File: src/rtl/cache_pkg.sv
// Shared definitions for the L2 cache: entry field positions, FSM states,
// array write operations and the reserved tag.
package cache_pkg;

  localparam int ENTRY_W  = 14;
  localparam int V_B      = 13;
  localparam int LRU_B    = 12;
  localparam int D_B      = 11;
  localparam int TAG_MSB  = 10;
  localparam int TAG_LSB  = 3;
  localparam int DATA_MSB = 2;
  localparam int DATA_LSB = 0;

  localparam logic [7:0] RSV_TAG = 8'h00;

  typedef enum logic [2:0] {
    S_IDLE,
    S_WBACK,
    S_LOOKUP,
    S_EVICT,
    S_FETCH,
    S_RESPOND
  } state_t;

  typedef enum logic [1:0] {
    OP_TOUCH,
    OP_WDATA,
    OP_FILL
  } wr_op_t;

endpackage

File: src/rtl/cachel2_array.sv
// 8-set x 2-way entry storage with combinational hit/victim lookup and a
// single write port for install, data update and LRU update.
module cachel2_array
  import cache_pkg::*;
#(
  parameter int INDEX_W = 3,
  parameter int TAG_W   = 8,
  parameter int DATA_W  = 3
) (
  input  logic               clock,
  input  logic               reset,
  input  logic [INDEX_W-1:0] lk_idx,
  input  logic [TAG_W-1:0]   lk_tag,
  output logic               hit,
  output logic               hit_way,
  output logic [DATA_W-1:0]  hit_data,
  output logic               vic_way,
  output logic               vic_valid,
  output logic               vic_dirty,
  output logic [TAG_W-1:0]   vic_tag,
  output logic [DATA_W-1:0]  vic_data,
  input  logic               wr_en,
  input  wr_op_t             wr_op,
  input  logic [INDEX_W-1:0] wr_idx,
  input  logic               wr_way,
  input  logic [TAG_W-1:0]   wr_tag,
  input  logic [DATA_W-1:0]  wr_data
);

  localparam int SETS = 1 << INDEX_W;

  logic [ENTRY_W-1:0] ent [SETS][2];
  logic [ENTRY_W-1:0] e0, e1, ve;
  logic               h0, h1;

  always_comb begin
    e0        = ent[lk_idx][0];
    e1        = ent[lk_idx][1];
    h0        = e0[V_B] && (e0[TAG_MSB:TAG_LSB] == lk_tag);
    h1        = e1[V_B] && (e1[TAG_MSB:TAG_LSB] == lk_tag);
    hit       = h0 || h1;
    hit_way   = !h0;
    hit_data  = h0 ? e0[DATA_MSB:DATA_LSB] : e1[DATA_MSB:DATA_LSB];
    // At most one way carries LRU=1, so way 0's bit alone picks the victim.
    vic_way   = e0[LRU_B];
    ve        = vic_way ? e1 : e0;
    vic_valid = ve[V_B];
    vic_dirty = ve[D_B];
    vic_tag   = ve[TAG_MSB:TAG_LSB];
    vic_data  = ve[DATA_MSB:DATA_LSB];
  end

  always_ff @(posedge clock or posedge reset) begin
    if (reset) begin
      for (int s = 0; s < SETS; s++) begin
        ent[s][0] <= '0;
        ent[s][1] <= '0;
      end
    end else if (wr_en) begin
      case (wr_op)
        OP_FILL: ent[wr_idx][wr_way] <= {1'b1, 1'b1, 1'b0, wr_tag, wr_data};
        OP_WDATA: begin
          ent[wr_idx][wr_way][DATA_MSB:DATA_LSB] <= wr_data;
          ent[wr_idx][wr_way][D_B]               <= 1'b1;
          ent[wr_idx][wr_way][LRU_B]             <= 1'b1;
        end
        default: ent[wr_idx][wr_way][LRU_B] <= 1'b1;
      endcase
      ent[wr_idx][~wr_way][LRU_B] <= 1'b0;
    end
  end

endmodule

File: src/rtl/cachel2.sv
// Inclusive 2-way write-back L2: serves L1 misses, absorbs L1 write-backs,
// back-invalidates replaced lines and talks to memory over req/ack.
module cachel2
  import cache_pkg::*;
#(
  parameter int INDEX_W = 3,
  parameter int TAG_W   = 8,
  parameter int DATA_W  = 3
) (
  input  logic                        clock,
  input  logic                        reset,
  input  logic                        missin,
  input  logic [INDEX_W-1:0]          addin,
  input  logic [TAG_W+DATA_W-1:0]     datain,
  input  logic                        wback,
  input  logic [INDEX_W+TAG_W+DATA_W-1:0] wbackdata,
  output logic                        missout,
  output logic [TAG_W+DATA_W-1:0]     dataout,
  output logic                        inval,
  output logic [TAG_W+INDEX_W-1:0]    invaddr,
  output logic                        mem_req,
  output logic                        mem_we,
  output logic [TAG_W+INDEX_W-1:0]    mem_addr,
  output logic [DATA_W-1:0]           mem_wdata,
  input  logic                        mem_ack,
  input  logic [DATA_W-1:0]           mem_rdata
);

  localparam int LW = TAG_W + DATA_W;
  localparam int WW = INDEX_W + LW;

  state_t              state, nstate;
  logic [INDEX_W-1:0]  req_idx, n_req_idx;
  logic [TAG_W-1:0]    req_tag, n_req_tag;
  logic [WW-1:0]       wb_cur, n_wb_cur, wb_buf;
  logic                wb_full, take_wb;

  logic                n_missout, n_inval, n_mem_req, n_mem_we;
  logic [LW-1:0]       n_dataout;
  logic [TAG_W+INDEX_W-1:0] n_invaddr, n_mem_addr;
  logic [DATA_W-1:0]   n_mem_wdata;

  logic [INDEX_W-1:0]  lk_idx, wr_idx;
  logic [TAG_W-1:0]    lk_tag, wr_tag, vic_tag;
  logic                hit, hit_way, vic_way, vic_valid, vic_dirty, wr_en, wr_way;
  logic [DATA_W-1:0]   hit_data, vic_data, wr_data;
  wr_op_t              wr_op;
  logic                unused_datain;

  assign unused_datain = ^datain[DATA_W-1:0];

  assign lk_idx = (state == S_WBACK) ? wb_cur[WW-1 -: INDEX_W] : req_idx;
  assign lk_tag = (state == S_WBACK) ? wb_cur[LW-1 -: TAG_W]   : req_tag;

  cachel2_array #(.INDEX_W(INDEX_W), .TAG_W(TAG_W), .DATA_W(DATA_W)) u_array (
    .clock    (clock),
    .reset    (reset),
    .lk_idx   (lk_idx),
    .lk_tag   (lk_tag),
    .hit      (hit),
    .hit_way  (hit_way),
    .hit_data (hit_data),
    .vic_way  (vic_way),
    .vic_valid(vic_valid),
    .vic_dirty(vic_dirty),
    .vic_tag  (vic_tag),
    .vic_data (vic_data),
    .wr_en    (wr_en),
    .wr_op    (wr_op),
    .wr_idx   (wr_idx),
    .wr_way   (wr_way),
    .wr_tag   (wr_tag),
    .wr_data  (wr_data)
  );

  always_comb begin
    nstate      = state;
    n_req_idx   = req_idx;
    n_req_tag   = req_tag;
    n_wb_cur    = wb_cur;
    take_wb     = 1'b0;
    n_missout   = 1'b1;
    n_dataout   = dataout;
    n_inval     = 1'b0;
    n_invaddr   = invaddr;
    n_mem_req   = mem_req;
    n_mem_we    = mem_we;
    n_mem_addr  = mem_addr;
    n_mem_wdata = mem_wdata;
    wr_en       = 1'b0;
    wr_op       = OP_TOUCH;
    wr_idx      = lk_idx;
    wr_way      = hit_way;
    wr_tag      = lk_tag;
    wr_data     = mem_rdata;

    case (state)
      S_IDLE: begin
        if (wb_full || wback) begin
          take_wb  = 1'b1;
          n_wb_cur = wb_full ? wb_buf : wbackdata;
          nstate   = S_WBACK;
        end else if (missin) begin
          n_req_idx = addin;
          n_req_tag = datain[LW-1 -: TAG_W];
          nstate    = S_LOOKUP;
        end
      end
      S_WBACK: begin
        if (hit) begin
          wr_en   = 1'b1;
          wr_op   = OP_WDATA;
          wr_data = wb_cur[DATA_W-1:0];
          nstate  = S_IDLE;
        end else if (!mem_req) begin
          // Line not held here: push it straight through to memory.
          n_mem_req   = 1'b1;
          n_mem_we    = 1'b1;
          n_mem_addr  = {lk_tag, lk_idx};
          n_mem_wdata = wb_cur[DATA_W-1:0];
        end else if (mem_ack) begin
          n_mem_req = 1'b0;
          n_mem_we  = 1'b0;
          nstate    = S_IDLE;
        end
      end
      S_LOOKUP: begin
        if (hit) begin
          wr_en     = 1'b1;
          n_missout = 1'b0;
          n_dataout = {req_tag, hit_data};
          nstate    = S_RESPOND;
        end else begin
          if (vic_valid) begin
            n_inval   = 1'b1;
            n_invaddr = {vic_tag, req_idx};
          end
          n_mem_req = 1'b1;
          if (vic_valid && vic_dirty) begin
            n_mem_we    = 1'b1;
            n_mem_addr  = {vic_tag, req_idx};
            n_mem_wdata = vic_data;
            nstate      = S_EVICT;
          end else begin
            n_mem_we   = 1'b0;
            n_mem_addr = {req_tag, req_idx};
            nstate     = S_FETCH;
          end
        end
      end
      S_EVICT: begin
        if (mem_ack) begin
          n_mem_req = 1'b0;
          n_mem_we  = 1'b0;
          nstate    = S_FETCH;
        end
      end
      S_FETCH: begin
        if (!mem_req) begin
          n_mem_req  = 1'b1;
          n_mem_we   = 1'b0;
          n_mem_addr = {req_tag, req_idx};
        end else if (mem_ack) begin
          n_mem_req = 1'b0;
          // The set is untouched since LOOKUP, so vic_way is still the victim.
          if (req_tag != RSV_TAG) begin
            wr_en   = 1'b1;
            wr_op   = OP_FILL;
            wr_way  = vic_way;
            wr_tag  = req_tag;
            wr_data = mem_rdata;
          end
          n_missout = 1'b0;
          n_dataout = {req_tag, mem_rdata};
          nstate    = S_RESPOND;
        end
      end
      S_RESPOND: nstate = S_IDLE;
      default:   nstate = S_IDLE;
    endcase
  end

  always_ff @(posedge clock or posedge reset) begin
    if (reset) begin
      state     <= S_IDLE;
      req_idx   <= '0;
      req_tag   <= '0;
      wb_cur    <= '0;
      wb_buf    <= '0;
      wb_full   <= 1'b0;
      missout   <= 1'b1;
      dataout   <= '0;
      inval     <= 1'b0;
      invaddr   <= '0;
      mem_req   <= 1'b0;
      mem_we    <= 1'b0;
      mem_addr  <= '0;
      mem_wdata <= '0;
    end else begin
      state     <= nstate;
      req_idx   <= n_req_idx;
      req_tag   <= n_req_tag;
      wb_cur    <= n_wb_cur;
      missout   <= n_missout;
      dataout   <= n_dataout;
      inval     <= n_inval;
      invaddr   <= n_invaddr;
      mem_req   <= n_mem_req;
      mem_we    <= n_mem_we;
      mem_addr  <= n_mem_addr;
      mem_wdata <= n_mem_wdata;
      if (take_wb) begin
        wb_full <= wb_full && wback;
        if (wb_full && wback) wb_buf <= wbackdata;
      end else if (wback && state != S_IDLE) begin
        wb_full <= 1'b1;
        wb_buf  <= wbackdata;
      end
    end
  end

  wback_overrun: assert property (@(posedge clock) disable iff (reset)
    !(wback && wb_full && state != S_IDLE));

endmodule
File: config.mk
export PLATFORM = asap7
export DESIGN_NAME = cachel2
export DESIGN_NICKNAME = d
export VERILOG_FILES = /design/src/rtl/cache_pkg.sv /design/src/rtl/cachel2_array.sv /design/src/rtl/cachel2.sv
export SDC_FILE = /design/constraint.sdc
export NUM_CORES = 1
export LEC_CHECK = 0
export ABC_AREA = 1
export BUFFER_PORTS_ARGS = -buffer_cell BUFx3_ASAP7_75t_R
export CORE_ASPECT_RATIO = 1.1
export CORE_UTILIZATION = 60
export CORNER = BC
export DETAILED_ROUTE_END_ITERATION = 7
export PLACE_DENSITY = 0.8
export SLEW_MARGIN = 40
export SYNTH_ARGS = -nofsm -noshare
export SYNTH_HDL_FRONTEND = slang
export SYNTH_SLANG_ARGS = --single-unit
File: constraint.sdc
# times in ps, capacitances in fF
create_clock -name clock -period 1170 [get_ports clock]
set_input_delay 175.5 -clock clock [delete_from_list [all_inputs] [get_ports clock]]
set_output_delay 175.5 -clock clock [all_outputs]
set_load 10 [all_outputs]
==> results of run 1 <==
-- critical path, delay by kind of cell (launching register included) --
kind / cells / cell delay [ps]
AND/OR/NAND/NOR: 11 / 364
XOR/XNOR: 1 / 31
flip-flops: 1 / 96
buffers and inverters: 3 / 156
AO/OA/AOI/OAI: 2 / 39
-- layer usage --
metal  vias to the layer above  routed length (µm)  GRT usage
M1                        6900                   -          -
M2                       10800                1950      0.310
M3                        1459                3300      0.293
M4                          73                 753     0.0178
M5                           0                  78     0.0151
M6                           0                   0          0
M7                           -                   0          0
-- layout by cell type (no fill, tap or decap), drive strengths merged, types with 2 or more instances in the layout --
| master | count |
|---|---|
| AND2 | 18 |
| AND3 | 29 |
| AND4 | 2 |
| AO21 | 169 |
| AO22 | 19 |
| AO32 | 2 |
| AOI21 | 162 |
| BUF | 116 |
| DFFASRHQN | 299 |
| INV | 297 |
| NAND2 | 271 |
| NAND3 | 46 |
| NOR2 | 158 |
| NOR3 | 7 |
| OA21 | 13 |
| OA211 | 15 |
| OAI21 | 392 |
| OAI22 | 2 |
| OR4 | 5 |
| TIEHI | 299 |
| XOR2 | 10 |
-- power by group --
part           leakage (nW)  switching, mW  internal (mW)
Combinational           111           1.31          0.678
Sequential             35.3          0.113          0.560
Clock                  6.35          0.138          0.149
-- final timing paths --
kind | start | to | slack, ps | depth (start not counted)
setup / recovery | state[0] | invaddr[4] | 402 | 17
hold / removal | u_array.ent[203] | u_array.ent[203] | 38 | 1
setup reg to reg | state[0] | invaddr[4] | 402 | 17
hold reg to reg | u_array.ent[203] | u_array.ent[203] | 38 | 1
max in group asynchronous | reset | u_array.ent[3] | 886 | 5
min in group asynchronous | reset | mem_addr[5] | 128 | 2
-- metrics by stage --
stage	power [mW]	setup WS (ps)	util	hold slack (ps)
after floorplan	2.42	223	-	36.3
after CTS	2.92	421	0.651	38.0
final	2.95	402	0.654	38.1
after detailed placement	2.64	431	0.636	37.7
after global placement	2.63	420	0.636	37.4
after global routing	3.03	386	0.654	39.1
-- cells by family (layout without fill, tap and decap cells) --
logic type | count (synthesis) | in the layout | share of synthesized area
buffers and inverters | 425 | 414 | 0.0902
xor gates and xnor gates | 10 | 10 | 0.00575
and+or+nand+nor | 538 | 538 | 0.190
DFF | 299 | 299 | 0.406
AOI/OAI and AO/OA | 776 | 776 | 0.308
other | 1 | 299 | 0.000157
-- state kept, by name, summed over array words and instances, names as in the netlist --
| register | count |
|---|---|
| mem_wdata | 3 |
| wb_cur | 14 |
| invaddr | 11 |
| missout | 1 |
| req_idx | 3 |
| dataout | 11 |
| wb_full | 1 |
| inval | 1 |
| mem_req | 1 |
| mem_addr | 11 |
| req_tag | 8 |
| wb_buf | 14 |
| state | 3 |
| mem_we | 1 |
| u_array.ent | 216 |
-- synthesized netlist by cell type, drive strengths merged --
cell type  instances  area [µm²]
AND2              18        1.57
AO22              19        2.49
AOI211             1       0.175
AO32               2       0.233
OA21              13        1.33
AO21             169        14.8
XOR2              10        1.60
AO221              1       0.146
OA211             15        1.75
NAND2            271        24.8
OR4                5       0.510
OR2                1      0.0875
BUF              130        12.0
AND4               2       0.204
NOR3               7        1.25
DFFASRHQN        299         113
AND3              29        2.54
OAI22              2       0.292
AOI21            162        18.9
OR3                1      0.0875
OAI21            392        45.7
NOR2             158        14.5
INV              295        13.2
NAND3             46        7.38
TIEHI              1      0.0437
-- area by class of cell --
type / count / area [µm²] / share of cell area
Clock buffer: 25 / 6.23 / 0.0207
Tie cell: 299 / 13.1 / 0.0435
Timing Repair Buffer: 91 / 9.01 / 0.0300
Sequential cell: 299 / 113 / 0.377
Multi-Input combinational cell: 1324 / 140 / 0.467
Inverter: 295 / 13.2 / 0.0439
Clock inverter: 3 / 0.510 / 0.00170
Tap cell: 166 / 4.84 / 0.0161
==> impl_metrics.py, run 1 <==
metrics = {
    "run_status": {
        "status": "complete, no violations",
    },
    "floorplanning": {
        "ios": 76,
        "start_util": 0.607,
        "die_y_um": 24.6,
        "die_x_um": 22.6,
        "rows": 83,
        "dieArea_um2": 555,
        "core_area_um2": 460,
    },
    "critical_path": {
        "crit_path_end_kind": "register",
        "critPathMaxStageDelay_ps": 98,
        "cp_max_fo": 33,
        "critical_path_required_ps": 1229,
        "crit_type": "register to register",
        "path_cells": "NOR2x2 > NAND2x1 > OAI21x1 > BUFx3 > INVx2 > OAI21x1 > NAND2x1 > XOR2x2 > NAND2x1 > NOR2x1 > NAND2x1 > NAND2x2 > NOR2x1 > NAND2x1 > INVx3 > NAND2x1 > NAND2x1",
        "cp_data_arrival_time_ps": 827,
        "slowest_stage": "NAND2x1",
        "cp-start-kind": "register",
        "crit_top_cell": "NAND2x1",
    },
    "pwr": {
        "ir_worst_vdd_v": 0.00502,
        "pwr_density_cell_mw_per_mm2": 9810,
        "p_leak_nw": 153,
    },
    "yosys": {
        "avgSynthCellArea_um2": 0.136,
        "yosysSeqAreaShare": 0.406,
        "ys_types": 37,
        "ys_ff_latch": 299,
        "synth_cells": 2049,
        "yosysWarnings": 1,
        "netlist_area_um2": 279,
    },
    "sta": {
        "finalSetupViolations": 0,
        "slew_headroom": 0.408,
        "finClkSkew_ps": 8.56,
        "tns_ps": 0,
        "fmax_ghz": 1.30,
        "finalCritPeriodShare": 0.656,
        "post-route-min-period_ps": 768,
        "tightest_slew_ps": 189,
        "rsz0062_at_grt": "no",
        "maxSlewViolCount": 0,
        "hold_violations": 0,
    },
    "global_routing": {
        "grt_pass1_vias": 17300,
        "grt_pass1_wl_um": 9420,
        "grt_start_max_net_pins": 125,
        "globalRouteTotalUtil": 0.131,
        "grt_overflow_total": 0,
    },
    "flow_run": {
        "drv_cap": 0,
    },
    "final_layout": {
        "nNetsFinal": 2363,
        "diodes": 0,
        "syn2layout_area_growth_pct": 7.79,
        "layout.cells.non_filler": 2502,
        "fin_area_um2": 301,
        "drive_gt1_frac": 0.0955,
        "n_fill_cell": 2406,
    },
    "cts": {
        "clkLatencyLatePin_ps": 70,
        "clockBufferDepth": 3,
        "htreeDepth": 1,
        "cts_root_buf": "BUFx8",
        "cts_tree": "built",
        "cts-buffers-inserted": 17,
        "cts_hold_buf": 0,
        "clk_pin_slew_ps": 19,
        "cts_resized": 0,
        "cts.sinks": 299,
        "cts_setup_buffers": 0,
    },
    "detailed_routing": {
        "vias_per_cell": 7.70,
        "drt_iter0_drc": 525,
        "ant_nets": 0,
        "drtPass1Iterations": 4,
        "routed-via-count": 19300,
        "routed_wirelength_um": 6080,
        "drc": 0,
        "avgRoutedWirePerCell_um": 2.43,
    },
    "placement": {
        "port_buffers": 72,
        "dp.cells": 2470,
        "place_congestion": 0.599,
        "place_area_um2": 293,
        "dp_hpwl_um": 4140,
    },
    "hold_path": {
        "hold_path.class": "register to register",
    },
}
Note: power is estimated with default switching activity, not from simulation.
==> run 2, diff against run 1 <==
--- a/config.mk
+++ b/config.mk
@@ -8,10 +8,10 @@
 export ABC_AREA = 1
 export BUFFER_PORTS_ARGS = -buffer_cell BUFx3_ASAP7_75t_R
 export CORE_ASPECT_RATIO = 1.1
-export CORE_UTILIZATION = 60
+export CORE_UTILIZATION = 57
 export CORNER = BC
 export DETAILED_ROUTE_END_ITERATION = 7
-export PLACE_DENSITY = 0.8
+export PLACE_DENSITY = 0.79
 export SLEW_MARGIN = 40
 export SYNTH_ARGS = -nofsm -noshare
 export SYNTH_HDL_FRONTEND = slang
==> constraint.sdc (replaced) <==
# times in ps, capacitances in fF
create_clock -name clock -period 700 [get_ports clock]
set_input_delay 105 -clock clock [delete_from_list [all_inputs] [get_ports clock]]
set_output_delay 105 -clock clock [all_outputs]
set_load 10 [all_outputs]
==> run 2 against run 1 <==
First-iteration DRC count is 16% lower; via count fell by 0.36%; setup slack lost 290 ps; core utilization decreased by 3.1 points; register-to-register slack lost 290 ps; maximum frequency up 31%; count of clock-buffer cells in the layout unchanged; largest power group unchanged; sequential power up 66%; routed wire length is 1.1% lower; sequential cell count unchanged; clock power up 66%; worst hold slack got worse by 1.6 ps.
==> impl_metrics.py, run 2 (synthesized netlist as in run 1, its figures left out) <==
metrics = {
    "detailed_routing": {
        "routed_wirelength_um": 6010,
        "drc": 0,
        "routed-via-count": 19200,
        "avgRoutedWirePerCell_um": 2.39,
        "drtPass1Iterations": 6,
        "drt_iter0_drc": 439,
        "ant_nets": 0,
        "vias_per_cell": 7.65,
    },
    "critical_path": {
        "path_delay_family": "simple AND/OR/NAND/NOR gates",
        "critPathCapture": "invaddr[0]",
        "startpoint": "state[1]",
        "slowest_stage": "DFFASRHQNx1",
        "cp-start-kind": "register",
        "cp_max_fo": 27,
        "path_cells": "NAND2x2 > NOR3x2 > NOR2x2 > NAND2x1 > AOI21x1 > OAI21x1 > NAND2x1 > XOR2x2 > NAND2x1 > NOR2x1 > NAND2x1 > NAND2x2 > NOR2x1 > NAND2x1 > BUFx3 > NAND2x1 > OAI21x1",
        "critical_path_required_ps": 748,
        "r2r_setup_slack_ps": 114,
        "reg2reg_depth": 17,
        "crit_type": "register to register",
        "critPathBufInv": 1,
        "worst-path-stages": 17,
        "crit_path_end_kind": "register",
        "regToRegStartpoint": "state[1]",
        "cp_data_arrival_time_ps": 634,
        "critPathMaxStageDelay_ps": 68,
        "timing.rr.end": "invaddr[0]",
        "crit_top_cell": "NAND2x1",
    },
    "final_layout": {
        "drive_gt1_frac": 0.0970,
        "top_register": "u_array.ent",
        "diodes": 0,
        "regArea_um2": 113,
        "n_fill_cell": 2450,
        "syn2layout_area_growth_pct": 8.00,
        "multi_input_area_um2": 140,
        "layout_common_cells": "392 x OAI21x1, 299 x DFFASRHQNx1, 299 x TIEHIx1",
        "layout.cells.non_filler": 2511,
        "nNetsFinal": 2367,
        "final_common_cell": "OAI21x1",
        "fin_area_um2": 301,
        "largest_register_ffs": 216,
        "largestRegisters": "u_array.ent x216, wb_buf x14, wb_cur x14",
    },
    "floorplanning": {
        "dieArea_um2": 582,
        "die_x_um": 23.1,
        "ios": 76,
        "core_area_um2": 483,
        "rows": 85,
        "die_y_um": 25.2,
        "start_util": 0.577,
    },
    "cts": {
        "htreeDepth": 1,
        "cts_setup_buffers": 0,
        "cts_hold_buf": 0,
        "clockBufferDepth": 3,
        "cts_root_buf": "BUFx8",
        "cts.sinks": 299,
        "clk_pin_slew_ps": 14,
        "cts-buffers-inserted": 17,
        "clkLatencyLatePin_ps": 69,
        "cts_tree": "built",
        "cts_resized": 0,
    },
    "global_routing": {
        "grt_start_max_net_pins": 124,
        "grt_pass1_vias": 17200,
        "grt_pass1_wl_um": 9360,
        "grt_overflow_total": 0,
        "globalRouteTotalUtil": 0.124,
    },
    "placement": {
        "dp.cells": 2477,
        "dp_hpwl_um": 4180,
        "preCtsSetupSlack_ps": 133,
        "port_buffers": 72,
        "place_area_um2": 293,
        "place_congestion": 0.608,
    },
    "pwr": {
        "p_leak_nw": 153,
        "pwr_density_cell_mw_per_mm2": 16300,
        "power.total_mw": 4.90,
        "ir_worst_vdd_v": 0.00854,
    },
    "sta": {
        "setup_ws_ps": 114,
        "rsz0062_at_grt": "no",
        "slew_headroom": 0.435,
        "hold_violations": 0,
        "finalSetupViolations": 0,
        "tightest_slew_ps": 181,
        "tns_ps": 0,
        "maxSlewViolCount": 0,
        "finClkSkew_ps": 8.40,
        "post-route-min-period_ps": 586,
        "fmax_ghz": 1.71,
        "finalCritPeriodShare": 0.837,
    },
    "flow_run": {
        "drv_cap": 0,
    },
    "hold_path": {
        "hold_path.class": "input pin to async pin",
    },
    "run_status": {
        "status": "complete, no violations",
    },
}
-- run 2: per-stage QoR --
stage           util  hold slack [ps]
3_3_place_gp   0.606             37.4
2_1_floorplan      -             36.3
3_5_place_dp   0.606             38.2
4_1_cts        0.621             38.3
6_report       0.623             36.5
5_1_grt        0.623             32.5
-- run 2: power by group --
part / internal (mW) / switching, mW / leakage (nW)
Clock: 0.254 / 0.225 / 6.43
Combinational: 1.12 / 2.19 / 111
Sequential: 0.935 / 0.182 / 35.3
Total: 2.31 / 2.60 / 153
-- run 2: how the worst min path moves through the flow --
stage,depth (start not counted),slack (ps),to
final,2,37,mem_addr[0]
after global routing,2,33,mem_addr[0]
after CTS,1,38,u_array.ent[64]
after detailed placement,1,38,u_array.ent[64]
after global placement,1,37,u_array.ent[151]
after floorplan,1,36,u_array.ent[123]
-- run 2: metal layers --
metal / routed length [µm] / share of wire / vias up / global-route usage
M1: - / - / 6909 / -
M2: 1950 / 0.32 / 10800 / 0.292
M3: 3210 / 0.54 / 1366 / 0.273
M4: 728 / 0.12 / 84 / 0.0166
M5: 115 / 0.019 / 0 / 0.0187
M6: 0 / 0 / 0 / 0
M7: 0 / 0 / - / 0
-- run 2: final cells by class --
cell class / instances / area share
Timing Repair Buffer: 95 / 0.0311
Sequential cell: 299 / 0.376
Clock inverter: 4 / 0.00184
Inverter: 295 / 0.0439
Tie cell: 299 / 0.0434
Clock buffer: 25 / 0.0210
Tap cell: 170 / 0.0165
Multi-Input combinational cell: 1324 / 0.466
==> run 3, diff against run 2 <==
--- a/config.mk
+++ b/config.mk
@@ -5,13 +5,13 @@
 export SDC_FILE = /design/constraint.sdc
 export NUM_CORES = 1
 export LEC_CHECK = 0
-export ABC_AREA = 1
+export ABC_AREA = 0
 export BUFFER_PORTS_ARGS = -buffer_cell BUFx3_ASAP7_75t_R
 export CORE_ASPECT_RATIO = 1.1
-export CORE_UTILIZATION = 57
+export CORE_UTILIZATION = 56
 export CORNER = BC
 export DETAILED_ROUTE_END_ITERATION = 7
-export PLACE_DENSITY = 0.79
+export PLACE_DENSITY = 0.78
 export SLEW_MARGIN = 40
 export SYNTH_ARGS = -nofsm -noshare
 export SYNTH_HDL_FRONTEND = slang
==> constraint.sdc (replaced) <==
# times in ps, capacitances in fF
create_clock -name clock -period 506 [get_ports clock]
set_input_delay 75.9 -clock clock [delete_from_list [all_inputs] [get_ports clock]]
set_output_delay 75.9 -clock clock [all_outputs]
set_load 10 [all_outputs]
==> run 3 against run 2 <==
Power rose by 15%; via count fell by 9.1%; sequential power rose by 41%; critical path depth fell by 4; worst hold slack got worse by 18 ps; first-iteration DRC count rose by 41%; maximum frequency rose by 18%; synthesized area fell by 13%; cell count fell by 16%; register-to-register slack got worse by 100 ps; die area fell by 11%.
==> impl_metrics.py, run 3 <==
metrics = {
    "run_status": {
        "status": "complete, no violations",
    },
    "final_layout": {
        "final_util": 0.627,
        "n_fill_cell": 2126,
        "top_register": "u_array.ent",
        "largestRegisters": "u_array.ent x216, wb_buf x14, wb_cur x14",
        "largest_register_ffs": 216,
        "diodes": 0,
        "syn2layout_area_growth_pct": 10.6,
        "multi_input_area_um2": 114,
        "nNetsFinal": 1971,
        "layout.cells.non_filler": 2105,
        "regArea_um2": 113,
        "drive_gt1_frac": 0.298,
        "layout_common_cells": "299 x DFFASRHQNx1, 299 x TIEHIx1, 202 x NAND2x1",
        "fin_area_um2": 268,
    },
    "floorplanning": {
        "die_x_um": 21.8,
        "rows": 80,
        "start_util": 0.567,
        "dieArea_um2": 519,
        "die_y_um": 23.8,
        "ios": 76,
        "core_area_um2": 427,
    },
    "detailed_routing": {
        "vias_per_cell": 8.29,
        "drtPass1Iterations": 4,
        "avgRoutedWirePerCell_um": 2.79,
        "routed-via-count": 17500,
        "routed_wirelength_um": 5880,
        "ant_nets": 0,
        "drt_iter0_drc": 620,
        "drc": 0,
    },
    "sta": {
        "fmax_ghz": 2.02,
        "tightest_slew_ps": 142,
        "tns_ps": 0,
        "hold_violations": 0,
        "setup_ws_ps": 10.7,
        "finalCritPeriodShare": 0.979,
        "hold_ws_ps": 18.1,
        "rsz0062_at_grt": "no",
        "finalSetupViolations": 0,
        "maxSlewViolCount": 0,
        "finClkSkew_ps": 9.22,
        "slew_headroom": 0.556,
        "post-route-min-period_ps": 495,
    },
    "yosys": {
        "synth_compound_area_frac": 0.257,
        "synth_cells": 1628,
        "synth_adder_area_share": 0.000542,
        "synth_flop_cell": "DFFASRHQNx1",
        "netlist_area_um2": 242,
        "yosysWarnings": 1,
        "ys_ff_latch": 299,
        "synth_comb_area_leader": "compound AO/OA/AOI/OAI gates",
        "synth_area_leaders": "DFFASRHQNx1 47%, OA21x2 8.3%, NAND2x1 7.3%, AO21x1 4.9%, NOR2x1 3.6%",
        "synth_xor_area_frac": 0.00807,
        "avgSynthCellArea_um2": 0.149,
        "synthSimpleGateAreaFrac": 0.206,
        "async_flop_share": 1.00,
        "synthTopCellsByCount": "299 x DFFASRHQNx1, 203 x NAND2x1, 196 x OA21x2",
        "post-synth-top-count-cell": "DFFASRHQNx1",
        "ys_types": 54,
        "synth_largest_area_cell": "DFFASRHQNx1",
        "yosysSeqAreaShare": 0.468,
        "synth_top_cell_area_share": 0.468,
    },
    "pwr": {
        "pwr_density_cell_mw_per_mm2": 21000,
        "power.total_mw": 5.63,
        "ir_worst_vdd_v": 0.00683,
        "p_leak_nw": 146,
    },
    "placement": {
        "dp.cells": 2072,
        "place_congestion": 0.631,
        "dp_hpwl_um": 4190,
        "port_buffers": 72,
        "place_area_um2": 260,
        "preCtsSetupSlack_ps": 23.4,
    },
    "cts": {
        "clk_pin_slew_ps": 17,
        "cts_tree": "built",
        "cts_setup_buffers": 0,
        "cts.sinks": 299,
        "htreeDepth": 1,
        "cts_root_buf": "BUFx8",
        "clockBufferDepth": 3,
        "clkLatencyLatePin_ps": 70,
        "cts-buffers-inserted": 17,
    },
    "global_routing": {
        "globalRouteTotalUtil": 0.135,
        "grt_pass1_vias": 15000,
        "grt_overflow_total": 0,
        "grt_pass1_wl_um": 8820,
        "grt_start_max_net_pins": 57,
    },
    "flow_run": {
        "drv_cap": 0,
    },
    "critical_path": {
        "crit_path_end_kind": "register",
        "cp_data_arrival_time_ps": 546,
        "cp_max_fo": 24,
        "critical_path_required_ps": 557,
        "crit_type": "register to register",
        "cp-start-kind": "register",
    },
    "hold_path": {
        "hold_path.class": "input pin to register",
    },
}
[run 3: final cells by class]
class	count	area share
inverters	82	0.0142
well taps	160	0.0174
repair buffers	125	0.0441
tie cells	299	0.0488
clock buffers	24	0.0232
clock inverters	5	0.00250
flip-flops and latches	299	0.423
multi-input cells	1111	0.427
[run 3: worst paths after layout]
path / slack [ps] / depth (start not counted) / startpoint / endpoint
min in group asynchronous: 18 / 2 / reset / u_array.ent[169]
worst max-delay path: 11 / 13 / state[1] / u_array.ent[2]
worst min register to register: 37 / 1 / u_array.ent[69] / u_array.ent[69]
worst min-delay path: 18 / 2 / wbackdata[13] / wb_buf[13]
max in group asynchronous: 317 / 5 / reset / u_array.ent[178]
worst max register to register: 11 / 13 / state[1] / u_array.ent[2]
[run 3: cell families after synthesis]
kind of cell               after synthesis
AOI/OAI and AO/OA                      552
and+or+nand+nor                        546
DFF                                    299
buffers and inverters                  217
xor gates and xnor gates                12
adders and majority gates                1
other                                    1
[run 3: report_power, final]
part	internal, mW	switching [mW]
registers	1.32	0.260
clock network	0.349	0.321
logic	1.51	1.88
total	3.18	2.46
[run 3: worst max-delay path: stages (launching register included)]
cell and delay (ps):
DFFASRHQNx1 46, INVx2 22, OR3x1 47, BUFx6f 27, AOI21x1 39, OA33x2 35, AND4x1 35, XNOR2x1 20
AND5x2 30, AND4x1 31, OR2x2 33, AO21x2 53, OR2x2 32, OA21x2 17
[run 3: repair_timing]
action                     in CTS  in global routing
setup endpoints to repair       0                  1
resized for setup               0                  1
hold buffers                    0                  0
[run 3: metal layers]
layer,share of wire,global-route usage,up-vias,routed length [µm]
M1,-,-,5948,-
M2,0.31,0.318,9766,1850
M3,0.50,0.282,1590,2940
M4,0.15,0.0305,146,895
M5,0.033,0.0291,0,195
M6,0,0,0,0
M7,0,0,-,0
